<file path="src/rtl/rx_cmd_ctrl_if.sv">
// -----------------------------------------------------------------------------
// rx_cmd_ctrl_if
// Bundles every non-clock/reset signal of the UART command controller:
//   RX side : RX_P_DATA, RX_D_VLD, RX_PAR_ERR, RX_STP_ERR        (into ctrl)
//   RF side : RF_Address, RF_WrEn, RF_RdEn, RF_WrData           (from ctrl)
//             RF_RdData, RF_RdData_Valid                        (into ctrl)
//   ALU side: ALU_FUN, ALU_EN, CLK_GATE_EN                      (from ctrl)
//             ALU_OUT, ALU_OUT_VLD                              (into ctrl)
//   TX side : TX_P_DATA, TX_D_VLD                               (from ctrl)
//             TX_BUSY                                           (into ctrl)
//   CMD_ERR : one-cycle error pulse                             (from ctrl)
// modport master : the controller itself.
// modport slave  : the surrounding UART / register file / ALU.
// Width parameters must match those of the rx_cmd_ctrl instance using it.
// -----------------------------------------------------------------------------
interface rx_cmd_ctrl_if #(
  parameter int Data_Width = 8,
  parameter int Addr_Width = 4
);
  logic [Data_Width-1:0]   RX_P_DATA;
  logic                    RX_D_VLD;
  logic                    RX_PAR_ERR;
  logic                    RX_STP_ERR;

  logic [Addr_Width-1:0]   RF_Address;
  logic                    RF_WrEn;
  logic                    RF_RdEn;
  logic [Data_Width-1:0]   RF_WrData;
  logic [Data_Width-1:0]   RF_RdData;
  logic                    RF_RdData_Valid;

  logic [3:0]              ALU_FUN;
  logic                    ALU_EN;
  logic                    CLK_GATE_EN;
  logic [2*Data_Width-1:0] ALU_OUT;
  logic                    ALU_OUT_VLD;

  logic [Data_Width-1:0]   TX_P_DATA;
  logic                    TX_D_VLD;
  logic                    TX_BUSY;

  logic                    CMD_ERR;

  modport master (
    input  RX_P_DATA, RX_D_VLD, RX_PAR_ERR, RX_STP_ERR,
    input  RF_RdData, RF_RdData_Valid, ALU_OUT, ALU_OUT_VLD, TX_BUSY,
    output RF_Address, RF_WrEn, RF_RdEn, RF_WrData,
    output ALU_FUN, ALU_EN, CLK_GATE_EN,
    output TX_P_DATA, TX_D_VLD, CMD_ERR
  );

  modport slave (
    output RX_P_DATA, RX_D_VLD, RX_PAR_ERR, RX_STP_ERR,
    output RF_RdData, RF_RdData_Valid, ALU_OUT, ALU_OUT_VLD, TX_BUSY,
    input  RF_Address, RF_WrEn, RF_RdEn, RF_WrData,
    input  ALU_FUN, ALU_EN, CLK_GATE_EN,
    input  TX_P_DATA, TX_D_VLD, CMD_ERR
  );
endinterface

</file>
<file path="src/rtl/rx_cmd_ctrl.sv">
// -----------------------------------------------------------------------------
// rx_cmd_ctrl
// Decodes byte commands arriving from a UART receiver and drives a register
// file, an ALU and the UART transmitter:
//   0xAA addr data     : register-file write
//   0xBB addr          : register-file read, read byte sent back on TX
//   0xCC opA opB fun   : write opA->RF[0], opB->RF[1], run ALU, send result
//   0xDD fun           : run ALU on current RF[0]/RF[1], send result
// Result bytes go out LSB first. Any framing-error byte or unknown opcode
// aborts to IDLE with a one-cycle CMD_ERR; clean bytes arriving while the
// controller is waiting on RF/ALU/TX are dropped with CMD_ERR.
// Ports:
//   CLK  : clock, rising edge
//   RST  : synchronous active-high reset
//   bus  : rx_cmd_ctrl_if.master, all RX/RF/ALU/TX signals
// Every output is a flop; nothing combinational reaches the bus outputs.
// -----------------------------------------------------------------------------
module rx_cmd_ctrl #(
  parameter int Data_Width = 8,
  parameter int Addr_Width = 4
) (
  input  logic          CLK,
  input  logic          RST,
  rx_cmd_ctrl_if.master bus
);

  typedef enum logic [3:0] {
    S_IDLE, S_WR_ADDR, S_WR_DATA, S_RD_ADDR, S_RD_WAIT,
    S_OPA, S_OPB, S_FUN, S_ALU_WAIT, S_TX_REQ, S_TX_HOLD
  } state_t;

  localparam logic [Data_Width-1:0] OP_RF_WR  = Data_Width'(8'hAA);
  localparam logic [Data_Width-1:0] OP_RF_RD  = Data_Width'(8'hBB);
  localparam logic [Data_Width-1:0] OP_ALU_OP = Data_Width'(8'hCC);
  localparam logic [Data_Width-1:0] OP_ALU_NO = Data_Width'(8'hDD);

  state_t                  r_state, w_state_nxt;

  logic [Addr_Width-1:0]   r_rf_address,  w_rf_address_nxt;
  logic                    r_rf_wren,     w_rf_wren_nxt;
  logic                    r_rf_rden,     w_rf_rden_nxt;
  logic [Data_Width-1:0]   r_rf_wrdata,   w_rf_wrdata_nxt;
  logic [3:0]              r_alu_fun,     w_alu_fun_nxt;
  logic                    r_alu_en,      w_alu_en_nxt;
  logic                    r_clk_gate_en, w_clk_gate_en_nxt;
  logic [Data_Width-1:0]   r_tx_p_data,   w_tx_p_data_nxt;
  logic                    r_tx_d_vld,    w_tx_d_vld_nxt;
  logic                    r_cmd_err,     w_cmd_err_nxt;
  // Pending TX bytes, current one in the low byte; r_tx_left counts them.
  logic [2*Data_Width-1:0] r_tx_buf,      w_tx_buf_nxt;
  logic [1:0]              r_tx_left,     w_tx_left_nxt;

  logic w_byte_ok, w_byte_bad, w_is_cmd;

  assign w_byte_ok  = bus.RX_D_VLD & ~(bus.RX_PAR_ERR | bus.RX_STP_ERR);
  assign w_byte_bad = bus.RX_D_VLD &  (bus.RX_PAR_ERR | bus.RX_STP_ERR);
  assign w_is_cmd   = (bus.RX_P_DATA == OP_RF_WR)  || (bus.RX_P_DATA == OP_RF_RD) ||
                      (bus.RX_P_DATA == OP_ALU_OP) || (bus.RX_P_DATA == OP_ALU_NO);

  // NOTE: sequential state uses non-blocking (<=) so every flop samples the
  // pre-edge values of the others, independent of block ordering.
  always_ff @(posedge CLK) begin
    if (RST) r_state <= S_IDLE;
    else     r_state <= w_state_nxt;
  end

  // Next-state logic. A framing-error byte aborts from any state.
  always_comb begin
    // NOTE: default assignment first so no path leaves the signal unassigned
    // (which would infer a latch).
    w_state_nxt = r_state;
    if (w_byte_bad) begin
      w_state_nxt = S_IDLE;
    end else begin
      case (r_state)
        S_IDLE: if (w_byte_ok) begin
          if      (bus.RX_P_DATA == OP_RF_WR)  w_state_nxt = S_WR_ADDR;
          else if (bus.RX_P_DATA == OP_RF_RD)  w_state_nxt = S_RD_ADDR;
          else if (bus.RX_P_DATA == OP_ALU_OP) w_state_nxt = S_OPA;
          else if (bus.RX_P_DATA == OP_ALU_NO) w_state_nxt = S_FUN;
        end
        S_WR_ADDR:  if (w_byte_ok) w_state_nxt = S_WR_DATA;
        S_WR_DATA:  if (w_byte_ok) w_state_nxt = S_IDLE;
        S_RD_ADDR:  if (w_byte_ok) w_state_nxt = S_RD_WAIT;
        S_RD_WAIT:  if (bus.RF_RdData_Valid) w_state_nxt = S_TX_REQ;
        S_OPA:      if (w_byte_ok) w_state_nxt = S_OPB;
        S_OPB:      if (w_byte_ok) w_state_nxt = S_FUN;
        S_FUN:      if (w_byte_ok) w_state_nxt = S_ALU_WAIT;
        S_ALU_WAIT: if (bus.ALU_OUT_VLD) w_state_nxt = S_TX_REQ;
        // Leave TX_REQ only once our request has been acknowledged by BUSY.
        S_TX_REQ:   if (r_tx_d_vld && bus.TX_BUSY) w_state_nxt = S_TX_HOLD;
        S_TX_HOLD:  if (!bus.TX_BUSY) w_state_nxt = (r_tx_left > 2'd1) ? S_TX_REQ : S_IDLE;
        default:    w_state_nxt = S_IDLE;
      endcase
    end
  end

  // Next values of the output registers. Strobes default low every cycle;
  // buses and levels hold unless a state updates them.
  always_comb begin
    w_rf_address_nxt  = r_rf_address;
    w_rf_wren_nxt     = 1'b0;
    w_rf_rden_nxt     = 1'b0;
    w_rf_wrdata_nxt   = r_rf_wrdata;
    w_alu_fun_nxt     = r_alu_fun;
    w_alu_en_nxt      = 1'b0;
    w_clk_gate_en_nxt = r_clk_gate_en;
    w_tx_p_data_nxt   = r_tx_p_data;
    w_tx_d_vld_nxt    = r_tx_d_vld;
    w_cmd_err_nxt     = 1'b0;
    w_tx_buf_nxt      = r_tx_buf;
    w_tx_left_nxt     = r_tx_left;

    if (w_byte_bad) begin
      // Abort: drop the byte and release anything held open.
      w_cmd_err_nxt     = 1'b1;
      w_clk_gate_en_nxt = 1'b0;
      w_tx_d_vld_nxt    = 1'b0;
      w_tx_left_nxt     = 2'd0;
    end else begin
      case (r_state)
        S_IDLE: if (w_byte_ok && !w_is_cmd) w_cmd_err_nxt = 1'b1;
        S_WR_ADDR: if (w_byte_ok) w_rf_address_nxt = bus.RX_P_DATA[Addr_Width-1:0];
        S_WR_DATA: if (w_byte_ok) begin
          w_rf_wrdata_nxt = bus.RX_P_DATA;
          w_rf_wren_nxt   = 1'b1;
        end
        S_RD_ADDR: if (w_byte_ok) begin
          w_rf_address_nxt = bus.RX_P_DATA[Addr_Width-1:0];
          w_rf_rden_nxt    = 1'b1;
        end
        S_RD_WAIT: begin
          if (bus.RX_D_VLD) w_cmd_err_nxt = 1'b1;
          if (bus.RF_RdData_Valid) begin
            w_tx_buf_nxt  = {{Data_Width{1'b0}}, bus.RF_RdData};
            w_tx_left_nxt = 2'd1;
          end
        end
        S_OPA: if (w_byte_ok) begin
          w_rf_address_nxt = '0;
          w_rf_wrdata_nxt  = bus.RX_P_DATA;
          w_rf_wren_nxt    = 1'b1;
        end
        S_OPB: if (w_byte_ok) begin
          w_rf_address_nxt = Addr_Width'(1);
          w_rf_wrdata_nxt  = bus.RX_P_DATA;
          w_rf_wren_nxt    = 1'b1;
        end
        S_FUN: if (w_byte_ok) begin
          w_alu_fun_nxt     = bus.RX_P_DATA[3:0];
          w_alu_en_nxt      = 1'b1;
          w_clk_gate_en_nxt = 1'b1;
        end
        S_ALU_WAIT: begin
          if (bus.RX_D_VLD) w_cmd_err_nxt = 1'b1;
          // Gate stays open through the cycle the result strobe is seen.
          if (bus.ALU_OUT_VLD) begin
            w_clk_gate_en_nxt = 1'b0;
            w_tx_buf_nxt      = bus.ALU_OUT;
            w_tx_left_nxt     = 2'd2;
          end
        end
        S_TX_REQ: begin
          if (bus.RX_D_VLD) w_cmd_err_nxt = 1'b1;
          if (!r_tx_d_vld) begin
            if (!bus.TX_BUSY) begin
              w_tx_p_data_nxt = r_tx_buf[Data_Width-1:0];
              w_tx_d_vld_nxt  = 1'b1;
            end
          end else if (bus.TX_BUSY) begin
            w_tx_d_vld_nxt = 1'b0;
          end
        end
        S_TX_HOLD: begin
          if (bus.RX_D_VLD) w_cmd_err_nxt = 1'b1;
          if (!bus.TX_BUSY) begin
            w_tx_buf_nxt  = r_tx_buf >> Data_Width;
            w_tx_left_nxt = r_tx_left - 2'd1;
          end
        end
        default: ;
      endcase
    end
  end

  // NOTE: every register here, including the TX byte buffer, is cleared by
  // reset so no stale command data survives an aborted transaction.
  always_ff @(posedge CLK) begin
    if (RST) begin
      r_rf_address  <= '0;
      r_rf_wren     <= 1'b0;
      r_rf_rden     <= 1'b0;
      r_rf_wrdata   <= '0;
      r_alu_fun     <= '0;
      r_alu_en      <= 1'b0;
      r_clk_gate_en <= 1'b0;
      r_tx_p_data   <= '0;
      r_tx_d_vld    <= 1'b0;
      r_cmd_err     <= 1'b0;
      r_tx_buf      <= '0;
      r_tx_left     <= 2'd0;
    end else begin
      r_rf_address  <= w_rf_address_nxt;
      r_rf_wren     <= w_rf_wren_nxt;
      r_rf_rden     <= w_rf_rden_nxt;
      r_rf_wrdata   <= w_rf_wrdata_nxt;
      r_alu_fun     <= w_alu_fun_nxt;
      r_alu_en      <= w_alu_en_nxt;
      r_clk_gate_en <= w_clk_gate_en_nxt;
      r_tx_p_data   <= w_tx_p_data_nxt;
      r_tx_d_vld    <= w_tx_d_vld_nxt;
      r_cmd_err     <= w_cmd_err_nxt;
      r_tx_buf      <= w_tx_buf_nxt;
      r_tx_left     <= w_tx_left_nxt;
    end
  end

  assign bus.RF_Address  = r_rf_address;
  assign bus.RF_WrEn     = r_rf_wren;
  assign bus.RF_RdEn     = r_rf_rden;
  assign bus.RF_WrData   = r_rf_wrdata;
  assign bus.ALU_FUN     = r_alu_fun;
  assign bus.ALU_EN      = r_alu_en;
  assign bus.CLK_GATE_EN = r_clk_gate_en;
  assign bus.TX_P_DATA   = r_tx_p_data;
  assign bus.TX_D_VLD    = r_tx_d_vld;
  assign bus.CMD_ERR     = r_cmd_err;

endmodule

</file>
<file path="src/flat_wrapper.sv">
// flat-port wrapper written by rule: the top's interface ports become plain ports
module rx_cmd_ctrl_flat 
#(
  parameter int Data_Width = 8,
  parameter int Addr_Width = 4
)
  (CLK, RST, bus_RX_P_DATA, bus_RX_D_VLD, bus_RX_PAR_ERR, bus_RX_STP_ERR, bus_RF_RdData, bus_RF_RdData_Valid, bus_ALU_OUT, bus_ALU_OUT_VLD, bus_TX_BUSY, bus_RF_Address, bus_RF_WrEn, bus_RF_RdEn, bus_RF_WrData, bus_ALU_FUN, bus_ALU_EN, bus_CLK_GATE_EN, bus_TX_P_DATA, bus_TX_D_VLD, bus_CMD_ERR);
  rx_cmd_ctrl_if #(.Data_Width(Data_Width), .Addr_Width(Addr_Width)) bus_i ();
  input  logic CLK;
  input  logic RST;
  input wire logic [$bits(bus_i.RX_P_DATA)-1:0] bus_RX_P_DATA;
  input wire logic [$bits(bus_i.RX_D_VLD)-1:0] bus_RX_D_VLD;
  input wire logic [$bits(bus_i.RX_PAR_ERR)-1:0] bus_RX_PAR_ERR;
  input wire logic [$bits(bus_i.RX_STP_ERR)-1:0] bus_RX_STP_ERR;
  input wire logic [$bits(bus_i.RF_RdData)-1:0] bus_RF_RdData;
  input wire logic [$bits(bus_i.RF_RdData_Valid)-1:0] bus_RF_RdData_Valid;
  input wire logic [$bits(bus_i.ALU_OUT)-1:0] bus_ALU_OUT;
  input wire logic [$bits(bus_i.ALU_OUT_VLD)-1:0] bus_ALU_OUT_VLD;
  input wire logic [$bits(bus_i.TX_BUSY)-1:0] bus_TX_BUSY;
  output wire logic [$bits(bus_i.RF_Address)-1:0] bus_RF_Address;
  output wire logic [$bits(bus_i.RF_WrEn)-1:0] bus_RF_WrEn;
  output wire logic [$bits(bus_i.RF_RdEn)-1:0] bus_RF_RdEn;
  output wire logic [$bits(bus_i.RF_WrData)-1:0] bus_RF_WrData;
  output wire logic [$bits(bus_i.ALU_FUN)-1:0] bus_ALU_FUN;
  output wire logic [$bits(bus_i.ALU_EN)-1:0] bus_ALU_EN;
  output wire logic [$bits(bus_i.CLK_GATE_EN)-1:0] bus_CLK_GATE_EN;
  output wire logic [$bits(bus_i.TX_P_DATA)-1:0] bus_TX_P_DATA;
  output wire logic [$bits(bus_i.TX_D_VLD)-1:0] bus_TX_D_VLD;
  output wire logic [$bits(bus_i.CMD_ERR)-1:0] bus_CMD_ERR;
  assign bus_i.RX_P_DATA = bus_RX_P_DATA;
  assign bus_i.RX_D_VLD = bus_RX_D_VLD;
  assign bus_i.RX_PAR_ERR = bus_RX_PAR_ERR;
  assign bus_i.RX_STP_ERR = bus_RX_STP_ERR;
  assign bus_i.RF_RdData = bus_RF_RdData;
  assign bus_i.RF_RdData_Valid = bus_RF_RdData_Valid;
  assign bus_i.ALU_OUT = bus_ALU_OUT;
  assign bus_i.ALU_OUT_VLD = bus_ALU_OUT_VLD;
  assign bus_i.TX_BUSY = bus_TX_BUSY;
  assign bus_RF_Address = bus_i.RF_Address;
  assign bus_RF_WrEn = bus_i.RF_WrEn;
  assign bus_RF_RdEn = bus_i.RF_RdEn;
  assign bus_RF_WrData = bus_i.RF_WrData;
  assign bus_ALU_FUN = bus_i.ALU_FUN;
  assign bus_ALU_EN = bus_i.ALU_EN;
  assign bus_CLK_GATE_EN = bus_i.CLK_GATE_EN;
  assign bus_TX_P_DATA = bus_i.TX_P_DATA;
  assign bus_TX_D_VLD = bus_i.TX_D_VLD;
  assign bus_CMD_ERR = bus_i.CMD_ERR;
  rx_cmd_ctrl #(.Data_Width(Data_Width), .Addr_Width(Addr_Width)) u_core (.CLK(CLK), .RST(RST), .bus(bus_i));
endmodule
</file>
<file path="config.mk">
export PLATFORM = asap7
export DESIGN_NAME = rx_cmd_ctrl_flat
export DESIGN_NICKNAME = d
export VERILOG_FILES = /design/src/rtl/rx_cmd_ctrl_if.sv /design/src/rtl/rx_cmd_ctrl.sv /design/src/flat_wrapper.sv
export SDC_FILE = /design/constraint.sdc
export NUM_CORES = 1
export LEC_CHECK = 0
export BUFFER_PORTS_ARGS = -buffer_cell BUFx3_ASAP7_75t_R
export CAP_MARGIN = 25
export CORE_AREA = 1 1 12.3 12.5
export CORNER = BC
export DETAILED_ROUTE_END_ITERATION = 16
export DIE_AREA = 0 0 13.3 13.5
export SLEW_MARGIN = 20
export SYNTH_ARGS = -nofsm -noshare
export SYNTH_HDL_FRONTEND = slang
export SYNTH_SLANG_ARGS = --single-unit
</file>
<file path="constraint.sdc">
# times in ps, capacitances in fF
create_clock -name CLK -period 200 [get_ports CLK]
set_clock_uncertainty 20 [all_clocks]
set_input_delay 40 -clock CLK [delete_from_list [all_inputs] [get_ports CLK]]
set_output_delay 40 -clock CLK [all_outputs]
set_load 5 [all_outputs]
</file>
==> impl_metrics.env, run 1 <==
export IMPL_status="complete, but fails checks"
export IMPL_violations="negative setup slack"
export IMPL_die_area_sq_um=180
export IMPL_synth_top_area_share=0.379
export IMPL_core_area_sq_um=127
export IMPL_worst_pin_slew_ps=54.3
export IMPL_pre_cts_ws_ps=-16.2
export IMPL_grtUsageTotal=0.0634
export IMPL_dr_pass1_iters=3
export IMPL_finalNetCount=484
export IMPL_synthFlopType="DFFHQNx1"
export IMPL_yosys_area_top_type="DFFHQNx1"
export IMPL_max_cap_viol_count=0
export IMPL_synth_comb_area_leader="simple AND/OR/NAND/NOR gates"
export IMPL_drive_gt1_frac=0.548
export IMPL_drtIter0Drc=95
export IMPL_min_period_ps=211
export IMPL_reg2reg_to="u_core.r_tx_buf[10]"
export IMPL_synthSimpleGateAreaFrac=0.259
export IMPL_cpLargestDelayFamily="simple AND/OR/NAND/NOR gates"
export IMPL_grt_pass1_vias=3134
export IMPL_synth_area_per_cell_sq_um=0.124
export IMPL_ys_seq_area_frac=0.379
export IMPL_hpwl_microns=665
export IMPL_synthArstFlopShare=0
export IMPL_grt_overflow=0
export IMPL_slowest_stage="DFFHQNx2"
export IMPL_post_route_period_util=1.06
export IMPL_numClockSinks=52
export IMPL_fin_area_sq_um=54.3
export IMPL_endpoint_kind="register"
export IMPL_synth_xor_area_share=0.00803
export IMPL_drt_m2_wl_microns=374
export IMPL_startpoint_type="register"
export IMPL_ys_types=37
export IMPL_wl_m4_microns=57
export IMPL_remaining_drc_errors=0
export IMPL_criticalPathCategory="reg2reg"
export IMPL_timing_final_ws_setup_ps=-11.0
export IMPL_synth_cells=321
export IMPL_antenna_left=0
export IMPL_insertion_delay_ps=44
export IMPL_rsz0062_at_grt="true"
export IMPL_cts_tree="done"
export IMPL_peakVddDrop_v=0.00659
export IMPL_viasPerCell=5.95
export IMPL_crit_fanout=8
export IMPL_grt_start_max_net_pins=34
export IMPL_p_leak_nw=41.0
export IMPL_worstHoldStart="bus_TX_BUSY"
export IMPL_drv_slew=0
export IMPL_clockBufferDepth=2
export IMPL_drt_wl_total_microns=898
export IMPL_m3WireLength_microns=427
export IMPL_cp_num_buf_inv=1
export IMPL_initial_core_util=0.314
export IMPL_min_to="u_core.bus.TX_D_VLD"
export IMPL_hp_class="in2reg"
export IMPL_power_density_nw_per_um2=12200
export IMPL_setup_tns_ps=-274
export IMPL_path_clk_slew_ps=22
export IMPL_fp_dieH_microns=13.5
export IMPL_crit_required_ps=217
export IMPL_crit_path_cell_trace="BUFx6f, AND4x1, AO21x2, AND3x4, AND3x1, OA21x2"
export IMPL_vias=3145
export IMPL_timing_fmax_mhz=4740
export IMPL_synth_most_common_cell="DFFHQNx1"
export IMPL_synth_seq_cells=52
export IMPL_yosys_warnings=1
export IMPL_finalSetupViolCount=38
export IMPL_relSlewSlack=0.830
export IMPL_antenna_cells=0
export IMPL_gp_congestion=0.534
export IMPL_rr_startpoint="u_core.r_state[1]"
export IMPL_holdPathStages=3
export IMPL_htree_levels=2
export IMPL_finalHoldViolCount=0
export IMPL_slowest_delay_ps=48
export IMPL_synth_compound_area_frac=0.241
export IMPL_synth_area_sq_um=40.0
export IMPL_ios=70
export IMPL_cts_root_buf="BUFx4"
export IMPL_wl_per_cell_microns=1.70
export IMPL_grt_first_pass_wirelength_microns=1480
export IMPL_die_width_microns=13.3
export IMPL_synth_top_cells_by_count="52 x DFFHQNx1, 51 x INVx1, 43 x OA211x2"
export IMPL_regToRegSetupSlack_ps=-11
export IMPL_rows=42
export IMPL_portBuffers=69
export IMPL_area_growth_pct=35.9
export IMPL_rr_worst_depth=6
export IMPL_synth_fa_ha_area_frac=0
export IMPL_synth_area_leaders="DFFHQNx1 38%, OA211x2 13%, NAND2x1 9.2%, INVx1 5.6%, OA21x2 4.9%"
export IMPL_placed_area_sq_um=50.2
export IMPL_syn_nets=361
export IMPL_cp_data_arrival_time_ps=228
export IMPL_numCtsBuffers=5
==> worst min-delay path: cells and delay by family <==
kind	cells	cell delay, ps
buffers and inverters	2	17
AOI/OAI and AO/OA	1	23
==> timing repair <==
| item | 4_1_cts | 5_1_grt |
|---|---|---|
| endpoints found under the setup margin | 39 | 45 |
| setup buffers | 6 | 2 |
| cloned | 4 | 0 |
| pin swaps | 10 | 17 |
| hold buffers | 17 | 0 |
| endpoints found under the hold margin | 21 | 0 |
| gates resized for setup | 14 | 4 |
==> power breakdown <==
group	internal (mW)	leakage, nW	switching [mW]
Clock	0.0723	0.522	0.128
Combinational	0.0419	31.8	0.0306
Sequential	0.389	8.71	0.000401
==> flip-flops by register name (all words and copies together), names as in the netlist <==
name	cells
u_core.bus.RF_WrEn	1
u_core.bus.RF_RdEn	1
u_core.bus.ALU_EN	1
u_core.bus.CMD_ERR	1
u_core.bus.CLK_GATE_EN	1
u_core.bus.TX_D_VLD	1
u_core.r_tx_left	2
u_core.r_state	4
u_core.r_tx_buf	16
u_core.bus.TX_P_DATA	8
u_core.bus.RF_WrData	8
u_core.bus.RF_Address	4
u_core.bus.ALU_FUN	4
==> stage by stage <==
| step | cells | util | total power, mW | hold WS, ps |
|---|---|---|---|---|
| after CTS | 527 | 0.423 | 0.668 | 2.08 |
| after floorplan | 321 | - | 0.433 | 16.4 |
| after global placement | 492 | 0.394 | 0.469 | 26.3 |
| final | 529 | 0.426 | 0.663 | 3.43 |
| after global routing | 529 | 0.426 | 0.679 | 2.63 |
| after detailed placement | 492 | 0.394 | 0.470 | 26.5 |
==> cells in the final DEF (no fill, tap or decap), types with 2 or more instances in the layout <==
cell and count:
AO21x1 4, AO221x1 2, AND3x4 2, AO32x1 3, OA211x2 43, OA21x2 19, BUFx6f 12, NOR2x2 3
BUFx3 102, AND3x1 9, OAI21x1 6, OR5x1 2, NOR2x1 15, OR3x1 5, INVx3 3, DFFHQNx1 49
OR4x1 3, NAND2x1 41, AND5x1 3, AND2x2 9, DFFHQNx2 3, AND4x1 5, NAND3x2 3, INVx1 51
NAND2x2 3, AO21x2 2, INVx2 2, BUFx2 19, BUFx4 5, OR2x2 4
==> kinds of logic after synthesis <==
group	Yosys count
AOI/OAI and AO/OA	84
xor gates and xnor gates	2
buffers and inverters	74
DFF	52
and+or+nand+nor	109
==> area by class of cell <==
cell class / count / area, sq um
fill: 665 / 73.1
multi-input combinational: 197 / 21.3
sequential: 52 / 15.2
timing repair buffer: 133 / 12.1
inverter: 55 / 2.54
tap: 84 / 2.45
clock buffer: 6 / 0.583
clock inverter: 2 / 0.146
==> worst max path at each step <==
| stage | start | to | depth (start not counted) |
|---|---|---|---|
| 2_1_floorplan | u_core.r_state[0] | u_core.r_tx_buf[13] | 7 |
| 3_3_place_gp | u_core.r_state[2] | u_core.r_tx_buf[11] | 7 |
| 3_5_place_dp | u_core.r_state[2] | u_core.r_state[3] | 7 |
| 4_1_cts | u_core.r_state[1] | u_core.r_tx_buf[11] | 6 |
| 5_1_grt | u_core.r_state[1] | u_core.r_tx_buf[11] | 6 |
| 6_report | u_core.r_state[1] | u_core.r_tx_buf[10] | 6 |
==> routing by layer <==
metal | part of all wire | vias up | GRT usage
M6 | 0 | 0 | 0
M1 | - | 1331 | -
M5 | 0.042 | 0 | 0.0221
M2 | 0.42 | 1618 | 0.142
M3 | 0.48 | 151 | 0.129
M7 | 0 | - | 0
M4 | 0.063 | 45 | 0.0152
Power figures use the tool's default switching activity.
==> inputs of run 2 (changes only) <==
SKIP_LAST_GASP = 1   (was default)
==> run 2 against run 1 <==
The run still ends with negative setup slack unresolved. Sequential power hardly changed. Maximum frequency is 0.17% lower. Critical endpoint unchanged. Utilization is 0.092 points higher. Critical path type unchanged. Critical path depth stayed put.
==> impl_metrics.env, run 2 (synthesized netlist as in run 1, its figures left out) <==
export IMPL_rsz0062_at_grt="true"
export IMPL_die_width_microns=13.3
export IMPL_dr_pass1_iters=4
export IMPL_peakVddDrop_v=0.00659
export IMPL_largest_reg_flops=16
export IMPL_drtIter0Drc=85
export IMPL_cts_tree="done"
export IMPL_startpoint_type="register"
export IMPL_timing_fmax_mhz=4730
export IMPL_max_cap_viol_count=0
export IMPL_grt_first_pass_wirelength_microns=1480
export IMPL_die_area_sq_um=180
export IMPL_wl_per_cell_microns=1.71
export IMPL_cts_root_buf="BUFx4"
export IMPL_crit_fanout=8
export IMPL_portBuffers=69
export IMPL_timing_final_ws_setup_ps=-11.4
export IMPL_slowest_stage="DFFHQNx2"
export IMPL_endpoint_kind="register"
export IMPL_clockBufferDepth=2
export IMPL_hp_class="in2reg"
export IMPL_top_register="u_core.r_tx_buf"
export IMPL_slowest_delay_ps=48
export IMPL_insertion_delay_ps=44
export IMPL_finalNetCount=486
export IMPL_status="complete, but fails checks"
export IMPL_rows=42
export IMPL_fp_dieH_microns=13.5
export IMPL_initial_core_util=0.314
export IMPL_vias=3171
export IMPL_design_power_total_mw=0.664
export IMPL_grtUsagem2=0.142
export IMPL_final_common_cell="BUFx3"
export IMPL_worst_pin_slew_ps=54.7
export IMPL_finalHoldViolCount=0
export IMPL_viasPerCell=5.97
export IMPL_relSlewSlack=0.829
export IMPL_cp_data_arrival_time_ps=228
export IMPL_grtUsageTotal=0.0634
export IMPL_numClockSinks=52
export IMPL_ios=70
export IMPL_hpwl_microns=665
export IMPL_grt_start_max_net_pins=34
export IMPL_criticalPathCategory="reg2reg"
export IMPL_mostFrequentLayoutCells="104 x BUFx3, 51 x INVx1, 49 x DFFHQNx1"
export IMPL_finalSetupViolCount=38
export IMPL_setup_tns_ps=-279
export IMPL_area_growth_pct=36.2
export IMPL_drt_wl_total_microns=910
export IMPL_min_period_ps=211
export IMPL_grt_busiest_layer="M2"
export IMPL_crit_required_ps=217
export IMPL_grt_overflow=0
export IMPL_core_area_sq_um=127
export IMPL_cpLargestDelayFamily="simple AND/OR/NAND/NOR gates"
export IMPL_crit_path_cell_trace="BUFx6f, AND4x1, AO21x2, AND3x4, AND3x1, OA21x2"
export IMPL_drive_gt1_frac=0.548
export IMPL_gp_congestion=0.534
export IMPL_cp_num_buf_inv=1
export IMPL_fill_cells=666
export IMPL_numCtsBuffers=5
export IMPL_path_clk_slew_ps=22
export IMPL_whs_ps=3.46
export IMPL_power_density_nw_per_um2=12200
export IMPL_m4_usage=0.0152
export IMPL_htree_levels=2
export IMPL_remaining_drc_errors=0
export IMPL_grt_pass1_vias=3132
export IMPL_post_route_period_util=1.06
export IMPL_p_leak_nw=41.2
export IMPL_grt_util_m3=0.129
export IMPL_violations="negative setup slack"
export IMPL_antenna_left=0
export IMPL_drv_slew=0
export IMPL_antenna_cells=0
run 2: changes by cell type in the layout (fill, tap and decap cells not counted), sizes merged:
cell / change
BUF: +2
run 2: final timing paths:
path,slack [ps],cells past startpoint,endpoint,start
worst min register to register,27,1,u_core.r_tx_left[0],u_core.r_tx_left[0]
worst max register to register,-11,6,u_core.r_tx_buf[10],u_core.r_state[1]
worst min-delay path,3,4,u_core.bus.RF_Address[0],RST
worst max-delay path,-11,6,u_core.r_tx_buf[10],u_core.r_state[1]
run 2: stage by stage:
| stage | instance area [sq um] | utilization | setup WS, ps | instances |
|---|---|---|---|---|
| 6_report | 54.4 | 0.427 | -11.4 | 531 |
| 5_1_grt | 54.4 | 0.427 | -15.6 | 531 |
| 4_1_cts | 53.8 | 0.422 | -10.4 | 527 |
| 3_5_place_dp | 50.2 | 0.394 | -16.2 | 492 |
| 3_3_place_gp | 50.2 | 0.394 | -14.5 | 492 |
| 2_1_floorplan | 40.1 | - | -21.7 | 321 |
run 2: cell type report:
class / count / area, sq um / area share
multi-input combinational: 197 / 21.2 / 0.390
sequential: 52 / 15.2 / 0.279
timing repair buffer: 135 / 12.3 / 0.226
inverter: 55 / 2.54 / 0.0466
tap: 84 / 2.45 / 0.0450
clock buffer: 6 / 0.583 / 0.0107
clock inverter: 2 / 0.146 / 0.00268
run 2: repair_timing:
action | CTS | global route
pin swaps | 10 | 14
setup buffers | 6 | 3
cloned | 4 | 1
endpoints found under the hold margin | 21 | 0
setup endpoints to repair | 39 | 46
hold buffers | 17 | 0
resized for setup | 10 | 8
run 2: per-layer routing:
metal | wire length, microns | vias up
M1 | - | 1335
M6 | 0 | 0
M5 | 38 | 0
M4 | 58 | 45
M7 | 0 | -
M3 | 439 | 157
M2 | 373 | 1634
run 2: power breakdown:
group	switching [mW]	leakage [nW]	internal, mW	total, mW
combinational	0.0306	31.9	0.0422	0.0728
clock	0.129	0.522	0.0724	0.201
sequential	0.000401	8.71	0.389	0.390
run 2: tightest hold or removal path, delay by kind of cell:
family                 cells  cell delay (ps)
buffers and inverters      3               28
AO/OA/AOI/OAI              1               13
==> inputs of run 3 (changes only) <==
BUFFER_PORTS_ARGS = -buffer_cell BUFx4_ASAP7_75t_R   (was -buffer_cell BUFx3_ASAP7_75t_R)
==> run 3 against run 2 <==
The flow still finishes with violations (negative setup slack). Register-to-register slack is essentially flat. Clock-buffer cell count rose by 1. Cell count shrank 3.0%. Flip-flop and latch count stayed put. Die area is the same. Largest cell class unchanged. Total power grew 13%. Global-route usage shrank 0.21 points.
==> impl_metrics.env, run 3 (synthesized netlist as in run 1, its figures left out) <==
export IMPL_status="complete, but fails checks"
export IMPL_violations="negative setup slack"
export IMPL_vias=3177
export IMPL_numClockSinks=52
export IMPL_crit_required_ps=225
export IMPL_slowest_delay_ps=46
export IMPL_endpoint_kind="register"
export IMPL_reg2reg_to="u_core.r_state[1]"
export IMPL_post_route_period_util=1.05
export IMPL_switching_share=0.207
export IMPL_max_cap_viol_count=0
export IMPL_seqPwrFrac=0.522
export IMPL_timing_fmax_mhz=4750
export IMPL_drive_gt1_frac=0.527
export IMPL_rows=42
export IMPL_combPwrFrac=0.094
export IMPL_viasPerCell=6.17
export IMPL_holdPathStages=3
export IMPL_finalSetupViolCount=37
export IMPL_worstHoldStart="bus_ALU_OUT_VLD"
export IMPL_remaining_drc_errors=0
export IMPL_startpoint="u_core.r_state[1]"
export IMPL_min_period_ps=210
export IMPL_cts_tree="done"
export IMPL_grt_overflow=0
export IMPL_clock_power_share=0.384
export IMPL_path_clk_slew_ps=21
export IMPL_hp_class="in2reg"
export IMPL_hpwl_microns=669
export IMPL_setup_tns_ps=-253
export IMPL_htree_levels=2
export IMPL_finalNetCount=471
export IMPL_clockBufferDepth=2
export IMPL_timing_final_ws_setup_ps=-10.5
export IMPL_rsz0062_at_grt="true"
export IMPL_die_width_microns=13.3
export IMPL_largest_reg_flops=16
export IMPL_numCtsBuffers=5
export IMPL_power_density_nw_per_um2=13800
export IMPL_dr_pass1_iters=3
export IMPL_relSlewSlack=0.819
export IMPL_grt_first_pass_wirelength_microns=1410
export IMPL_insertion_delay_ps=45
export IMPL_worst_pin_slew_ps=57.8
export IMPL_finalHoldViolCount=0
export IMPL_antenna_left=0
export IMPL_initial_core_util=0.314
export IMPL_peakVddDrop_v=0.00767
export IMPL_core_area_sq_um=127
export IMPL_crit_path_cell_trace="BUFx6f, INVx6, OR2x2, AO21x2, BUFx6f, NAND3x2, OR4x1, OA211x2"
export IMPL_design_power_total_mw=0.747
export IMPL_path_common_cell="BUFx6f"
export IMPL_fill_cells=649
export IMPL_min_to="u_core.bus.CLK_GATE_EN"
export IMPL_cp_data_arrival_time_ps=235
export IMPL_mostFrequentLayoutCells="74 x BUFx4, 50 x INVx1, 49 x DFFHQNx1"
export IMPL_wl_per_cell_microns=1.72
export IMPL_drtIter0Drc=66
export IMPL_crit_fanout=5
export IMPL_ios=70
export IMPL_cts_root_buf="BUFx4"
export IMPL_grt_pass1_vias=2987
export IMPL_antenna_cells=0
export IMPL_p_leak_nw=40.8
export IMPL_rr_worst_depth=8
export IMPL_drt_wl_total_microns=884
export IMPL_startpoint_type="register"
export IMPL_p_switching_mw=0.155
export IMPL_slowest_stage="DFFHQNx2"
export IMPL_gp_congestion=0.551
export IMPL_cpLargestDelayFamily="compound AO/OA/AOI/OAI gates"
export IMPL_grt_start_max_net_pins=34
export IMPL_cp_num_buf_inv=3
export IMPL_intPower_mw=0.592
export IMPL_top_register="u_core.r_tx_buf"
export IMPL_drv_slew=0
export IMPL_portBuffers=69
export IMPL_regToRegSetupSlack_ps=-10
export IMPL_rr_startpoint="u_core.r_state[1]"
export IMPL_area_growth_pct=35.5
export IMPL_final_common_cell="BUFx4"
export IMPL_criticalPathCategory="reg2reg"
export IMPL_die_area_sq_um=180
export IMPL_fp_dieH_microns=13.5
export IMPL_grtUsageTotal=0.0612
run 3: metal layers:
layer / GRT usage / routed length, microns / share of wire
M7: 0 / 0 / 0
M6: 0 / 0 / 0
M3: 0.116 / 404 / 0.46
M5: 0.0267 / 50 / 0.057
M2: 0.141 / 371 / 0.42
M4: 0.0157 / 58 / 0.066
run 3: power groups by stage:
| stage | logic (mW) | clock network (mW) | registers (mW) |
|---|---|---|---|
| 6_report | 0.0703 | 0.287 | 0.390 |
| 5_1_grt | 0.0734 | 0.300 | 0.390 |
| 4_1_cts | 0.0702 | 0.289 | 0.390 |
| 3_5_place_dp | 0.0679 | 0 | 0.406 |
| 3_3_place_gp | 0.0678 | 0 | 0.406 |
| 2_1_floorplan | 0.0269 | 0 | 0.406 |
run 3: what timing repair did:
item / CTS / global route
setup endpoints to repair: 44 / 41
hold endpoints to repair: 4 / 1
pin swaps: 4 / 0
gates cloned: 2 / 0
hold buffers: 3 / 1
setup buffers: 7 / 1
gates resized for setup: 5 / 1
run 3: worst min-delay path, stage by stage:
cell     delay, ps
BUFx4           15
AO221x1         19
INVx1            5
run 3: per-stage QoR:
stage,cell area [sq um],hold WS [ps],cells,setup WS [ps],utilization
finish,54.1,1.47,515,-10.5,0.425
global route,54.1,0.0859,515,-14.0,0.425
CTS,53.9,0.526,513,-9.23,0.423
detailed placement,51.4,27.0,494,-17.7,0.404
global placement,51.4,26.3,494,-16.1,0.404
floorplan,40.1,16.4,321,-21.7,-
run 3: layout make-up:
class / count / area, sq um / share of cell area
Multi-Input combinational cell: 196 / 20.7 / 0.382
Sequential cell: 52 / 15.2 / 0.281
Timing Repair Buffer: 121 / 12.1 / 0.223
Inverter: 55 / 2.55 / 0.0471
Tap cell: 84 / 2.45 / 0.0452
Clock buffer: 7 / 1.18 / 0.0218
run 3: worst max path at each step:
stage                                     end  slack (ps)  depth (start not counted)
final                       u_core.r_state[1]         -10                          8
after floorplan           u_core.r_tx_buf[13]         -22                          7
after global routing       u_core.r_tx_buf[9]         -14                          7
after global placement    u_core.r_tx_buf[11]         -16                          7
after detailed placement   u_core.r_tx_buf[9]         -18                          7
after CTS                  u_core.r_tx_buf[9]          -9                          7
